### config.mk
export PLATFORM = asap7
export DESIGN_NAME = alu_cmd_ctrl
export DESIGN_NICKNAME = d
export VERILOG_FILES = /design/src/rtl/alu_pkg.sv /design/src/rtl/alu_regfile.sv /design/src/rtl/alu_cmd_ctrl.sv
export SDC_FILE = /design/constraint.sdc
export NUM_CORES = 1
export LEC_CHECK = 0
export BUFFER_PORTS_ARGS = -buffer_cell BUFx2_ASAP7_75t_R
export CORE_AREA = 2 2 13.1 13.3
export CORNER = WC
export CTS_CLUSTER_DIAMETER = 20
export DETAILED_ROUTE_END_ITERATION = 7
export DIE_AREA = 0 0 15.1 15.3
export GPL_TIMING_DRIVEN = 0
export PLACE_DENSITY_LB_ADDON = 0.25
export SLEW_MARGIN = 40
export SYNTH_ARGS = -nofsm -noshare
export SYNTH_HDL_FRONTEND = slang
export SYNTH_SLANG_ARGS = --single-unit
### constraint.sdc
# times in ps, capacitances in fF
create_clock -name clk -period 558 [get_ports clk]
set_clock_uncertainty 5 [all_clocks]
set_input_delay 55.8 -clock clk [delete_from_list [all_inputs] [get_ports clk]]
set_output_delay 55.8 -clock clk [all_outputs]
set_load 0.5 [all_outputs]
### src/rtl/alu_pkg.sv
// Shared definitions for the ALU command controller.
// Op codes, flag bit positions and FSM states.
package alu_pkg;

  localparam logic [3:0] OP_ADD = 4'd0;
  localparam logic [3:0] OP_SUB = 4'd1;
  localparam logic [3:0] OP_MUL = 4'd2;
  localparam logic [3:0] OP_AND = 4'd3;
  localparam logic [3:0] OP_OR  = 4'd4;
  localparam logic [3:0] OP_XOR = 4'd5;
  localparam logic [3:0] OP_NOT = 4'd6;
  localparam logic [3:0] OP_SHL = 4'd7;
  localparam logic [3:0] OP_SHR = 4'd8;
  localparam logic [3:0] OP_SEQ = 4'd9;
  localparam logic [3:0] OP_SLT = 4'd10;
  localparam logic [3:0] OP_LDI = 4'd11;

  localparam int FLAG_C = 0;
  localparam int FLAG_V = 1;
  localparam int FLAG_Z = 2;
  localparam int FLAG_N = 3;

  typedef enum logic [1:0] {
    ST_IDLE,
    ST_ISSUE,
    ST_CAPTURE,
    ST_RESP
  } state_t;

  function automatic logic is_alu_op(
    input logic [3:0] op
  );
    return op <= OP_SLT;
  endfunction

endpackage

### src/rtl/alu_regfile.sv
// Small general register file for the command controller.
// Two async read ports, one sync write port, sync clear.
module alu_regfile #(
  parameter int NREGS = 4,
  localparam int AW = $clog2(NREGS)
) (
  input  logic          clk,
  input  logic          rst,
  input  logic          we,
  input  logic [AW-1:0] waddr,
  input  logic [7:0]    wdata,
  input  logic [AW-1:0] raddr1,
  input  logic [AW-1:0] raddr2,
  output logic [7:0]    rdata1,
  output logic [7:0]    rdata2
);

  logic [7:0] regs [NREGS];

  // Clear on reset, otherwise single write per cycle.
  always_ff @(posedge clk) begin
    if (rst) begin
      for (int i = 0; i < NREGS; i++) begin
        regs[i] <= 8'h00;
      end
    end else if (we) begin
      regs[waddr] <= wdata;
    end
  end

  assign rdata1 = regs[raddr1];
  assign rdata2 = regs[raddr2];

endmodule

### src/rtl/alu_cmd_ctrl.sv
// Command-driven initiator for the external 8-bit ALU.
// Accepts one command at a time and returns a response.
module alu_cmd_ctrl
  import alu_pkg::*;
#(
  parameter int NREGS = 4,
  localparam int AW = $clog2(NREGS)
) (
  input  logic          clk,
  input  logic          rst,
  input  logic          cmd_valid,
  output logic          cmd_ready,
  input  logic [3:0]    cmd_op,
  input  logic [AW-1:0] cmd_rd,
  input  logic [AW-1:0] cmd_rs1,
  input  logic [AW-1:0] cmd_rs2,
  input  logic [7:0]    cmd_imm,
  input  logic          cmd_use_imm,
  output logic          rsp_valid,
  input  logic          rsp_ready,
  output logic [7:0]    rsp_data,
  output logic [3:0]    rsp_flags,
  output logic          rsp_err,
  output logic          alu_en,
  output logic [7:0]    alu_a,
  output logic [7:0]    alu_b,
  output logic [3:0]    alu_op,
  input  logic [7:0]    alu_out,
  input  logic [3:0]    alu_flags,
  output logic          busy
);

  state_t        state;
  logic [AW-1:0] rd_q;
  logic [7:0]    rf_a;
  logic [7:0]    rf_b;
  logic [7:0]    opb;
  logic          we;
  logic [AW-1:0] waddr;
  logic [7:0]    wdata;

  alu_regfile #(
    .NREGS (NREGS)
  ) u_rf (
    .clk    (clk),
    .rst    (rst),
    .we     (we),
    .waddr  (waddr),
    .wdata  (wdata),
    .raddr1 (cmd_rs1),
    .raddr2 (cmd_rs2),
    .rdata1 (rf_a),
    .rdata2 (rf_b)
  );

  assign opb = cmd_use_imm ? cmd_imm : rf_b;

  // LDI writes at accept; ALU results write in CAPTURE.
  always_comb begin
    we    = 1'b0;
    waddr = rd_q;
    wdata = alu_out;
    if (state == ST_IDLE && cmd_valid
        && cmd_op == OP_LDI) begin
      we    = 1'b1;
      waddr = cmd_rd;
      wdata = cmd_imm;
    end else if (state == ST_CAPTURE) begin
      we = 1'b1;
    end
  end

  // Command FSM with registered ALU drive and response.
  always_ff @(posedge clk) begin
    if (rst) begin
      state     <= ST_IDLE;
      rd_q      <= '0;
      rsp_data  <= 8'h00;
      rsp_flags <= 4'h0;
      rsp_err   <= 1'b0;
      alu_en    <= 1'b0;
      alu_a     <= 8'h00;
      alu_b     <= 8'h00;
      alu_op    <= 4'h0;
    end else begin
      alu_en <= 1'b0;
      alu_a  <= 8'h00;
      alu_b  <= 8'h00;
      alu_op <= 4'h0;
      unique case (state)
        ST_IDLE: begin
          if (cmd_valid) begin
            rd_q <= cmd_rd;
            unique case (1'b1)
              is_alu_op(cmd_op): begin
                alu_en <= 1'b1;
                alu_a  <= rf_a;
                alu_b  <= opb;
                alu_op <= cmd_op;
                state  <= ST_ISSUE;
              end
              (cmd_op == OP_LDI): begin
                rsp_data <= cmd_imm;
                rsp_err  <= 1'b0;
                state    <= ST_RESP;
              end
              default: begin
                rsp_data <= 8'h00;
                rsp_err  <= 1'b1;
                state    <= ST_RESP;
              end
            endcase
          end
        end
        ST_ISSUE: begin
          state <= ST_CAPTURE;
        end
        ST_CAPTURE: begin
          rsp_data  <= alu_out;
          rsp_flags <= alu_flags;
          rsp_err   <= 1'b0;
          state     <= ST_RESP;
        end
        ST_RESP: begin
          if (rsp_ready) begin
            state <= ST_IDLE;
          end
        end
        default: begin
          state <= ST_IDLE;
        end
      endcase
    end
  end

  assign cmd_ready = (state == ST_IDLE);
  assign rsp_valid = (state == ST_RESP);
  assign busy      = (state != ST_IDLE);

endmodule

==> flow_metrics.env <==
export IMPL_p_int_uw=224
export IMPL_cp_end_kind="flop"
export IMPL_antenna_cells=0
export IMPL_hp_class="primary input to flop"
export IMPL_hold_viol=0
export IMPL_final_setup_worst_slack_ps=82.4
export IMPL_cts_max_path_buffers=2
export IMPL_post_cts_setup_buffers=0
export IMPL_routedWlPerCell_um=2.14
export IMPL_yosysSeqAreaShare=0.381
export IMPL_synthXorXnorAreaFrac=0
export IMPL_cts_sinks=70
export IMPL_port_buffers=69
export IMPL_grtUsageTotal=0.0686
export IMPL_finalSetupViolCount=0
export IMPL_fin_crit_sh=0.852
export IMPL_cts_made_buffers=9
export IMPL_crit_arrival_ps=545
export IMPL_final_core_util=0.524
export IMPL_irDropWorstVdd_uv=2780
export IMPL_post_route_drc_count=0
export IMPL_netlist_area_um2=53.5
export IMPL_critPathBufInv=2
export IMPL_crit_path_start_kind="flop"
export IMPL_ioPinCount=72
export IMPL_p_clk_frac=0.361
export IMPL_final_layout_size_suffix_gt1_frac=0.482
export IMPL_yosys_cell_types_count=25
export IMPL_cts_htree_levels=3
export IMPL_cap_violations=0
export IMPL_cts_tree="built"
export IMPL_seq_power_share=0.439
export IMPL_ys_flop_type="DFFHQNx1"
export IMPL_yosys_area_share_simple=0.168
export IMPL_die_x_um=15.1
export IMPL_slew_headroom=0.657
export IMPL_avgSynthCellArea_um2=0.119
export IMPL_post_place_ws_ps=89.4
export IMPL_tightest_slew_ps=110
export IMPL_gp_routability_congestion=0.584
export IMPL_drt_first_pass_iters=4
export IMPL_outcome="complete, no violations"
export IMPL_ys_ff_latch=70
export IMPL_grt_pass1_vias=3976
export IMPL_areaGrowthSynthToFinish_pct=19.4
export IMPL_switching_share=0.246
export IMPL_vias_per_cell=6.87
export IMPL_max_freq_mhz=2100
export IMPL_grt_pass1_wl_mm=2.00
export IMPL_path_delay_family="simple AND/OR/NAND/NOR gates"
export IMPL_synth_comb_area_leader="compound AO/OA/AOI/OAI gates"
export IMPL_crit_fanout=9
export IMPL_hpwl_mm=1.04
export IMPL_synth_nets=484
export IMPL_layout_common_cells="120 x BUFx2, 71 x INVx1, 71 x OA211x2"
export IMPL_syn_inst=449
export IMPL_grt_overflow=0
export IMPL_synth_fa_ha_area_frac=0
export IMPL_die_area_um2=231
export IMPL_clk_latency_ps=93
export IMPL_layout_commonest_cell="BUFx2"
export IMPL_fin_crit_ps=476
export IMPL_critical_path_class="flop to flop"
export IMPL_cts_reportedPaths_clkPinSlew_ps=35
export IMPL_maxSlewViolCount=0
export IMPL_yosys_warnings=1
export IMPL_finalSetupTns_ps=0
export IMPL_drt_total_wl_mm=1.33
export IMPL_core_area_um2=122
export IMPL_num_vias=4280
export IMPL_p_per_area_nw_per_um2=4670
export IMPL_combinationalPowerShare=0.200
export IMPL_nNetsFinal=571
export IMPL_grt_max_degree=13
export IMPL_p_leak_uw=0.869
export IMPL_async_flop_share=0
export IMPL_cp_required_ps=627
export IMPL_cts_root_buf="BUFx4"
export IMPL_path_cells="BUFx6f, AND3x1, AND5x2, AND2x2, AO21x1, OA211x2, BUFx3"
export IMPL_die_h_um=15.3
export IMPL_start_util=0.439
export IMPL_ant_nets=0
export IMPL_synth_compound_area_share=0.309
export IMPL_rsz0062_at_grt="no"
export IMPL_p_switching_uw=73.4
export IMPL_drtIter0Drc=102
export IMPL_max_stage_delay_ps=88
export IMPL_crit_path_top_delay_cell="AND5x2"
export IMPL_rows=41
-- through the flow --
stage | hold slack (ps) | cell area [µm²] | total power (µW) | cells
2_1_floorplan | 61.2 | 53.5 | 178 | 449
3_3_place_gp | 89.6 | 60.9 | 194 | 600
3_5_place_dp | 91.4 | 60.9 | 194 | 600
4_1_cts | 19.9 | 63.9 | 300 | 623
5_1_grt | 18.1 | 63.9 | 307 | 623
6_report | 21.6 | 63.9 | 299 | 623
-- layout make-up --
type                       count  area [µm²]
tap                           82        2.39
inverter                      71        3.11
clock buffer                  14        2.32
sequential                    70        20.4
fill                         685        58.0
timing repair buffer          76        5.54
clock inverter                 2       0.146
multi-input combinational    253        25.5
buffer                        55        4.46
-- sequential cells by signal (all words and copies together), names as in the netlist --
register and flops:
alu_op 4, rsp_data 8, alu_en 1, alu_a 8, rsp_err 1, alu_b 8, rsp_flags 4, rd_q 2
state 2, u_rf.regs 32
-- repair_timing --
item / 4_1_cts / 5_1_grt
setup endpoints to repair: 0 / 0
hold endpoints to repair: 6 / 0
hold buffers: 7 / 0
resized for setup: 0 / 0
-- synthesized netlist by cell type, types with 8 or more instances --
cell | number | area, µm²
OR3x1 | 16 | 1.40
BUFx2 | 44 | 3.21
AND2x2 | 14 | 1.22
DFFHQNx1 | 70 | 20.4
OA211x2 | 71 | 8.28
OA21x2 | 24 | 2.45
NAND2x1 | 48 | 4.20
AO21x1 | 52 | 4.55
AND3x1 | 9 | 0.787
BUFx3 | 8 | 0.700
INVx1 | 71 | 3.11
-- path summary, 6_finish.rpt --
check	start	end	slack [ps]	cells past startpoint
setup / recovery	state[0]$_SDFFE_PP0P_	u_rf.regs[3][1]$_DFFE_PP_	82	7
hold / removal	cmd_imm[7]	u_rf.regs[0][7]$_SDFFCE_PN0P_	22	4
setup reg to reg	state[0]$_SDFFE_PP0P_	u_rf.regs[3][1]$_DFFE_PP_	82	7
hold reg to reg	u_rf.regs[0][7]$_SDFFCE_PN0P_	u_rf.regs[0][7]$_SDFFCE_PN0P_	92	2
-- worst register-to-register path, stage delays in order (launching register included) --
cell      delay, ps
DFFHQNx1         85
BUFx6f           38
AND3x1           67
AND5x2           88
AND2x2           42
AO21x1           52
OA211x2          56
BUFx3            24
-- power by group through the flow --
| stage | Sequential [µW] | Clock [µW] | Combinational [µW] |
|---|---|---|---|
| 2_1_floorplan | 135 | 0 | 42.7 |
| 3_5_place_dp | 136 | 0 | 58.7 |
| 4_1_cts | 131 | 109 | 59.7 |
| 5_1_grt | 131 | 113 | 62.8 |
| 3_3_place_gp | 136 | 0 | 58.4 |
| 6_report | 131 | 108 | 59.7 |
-- routing by layer --
| metal | global-route usage | wire, µm |
|---|---|---|
| M5 | 0.0360 | 99 |
| M6 | 0 | 0 |
| M4 | 0.0337 | 160 |
| M7 | 0 | 0 |
| M2 | 0.139 | 483 |
| M3 | 0.129 | 589 |
-- cell families after synthesis --
logic type             Yosys count
flip-flops                      70
buffers and inverters          126
AND/OR/NAND/NOR                 97
AO/OA/AOI/OAI                  156
(Power assumes the default switching activity.)
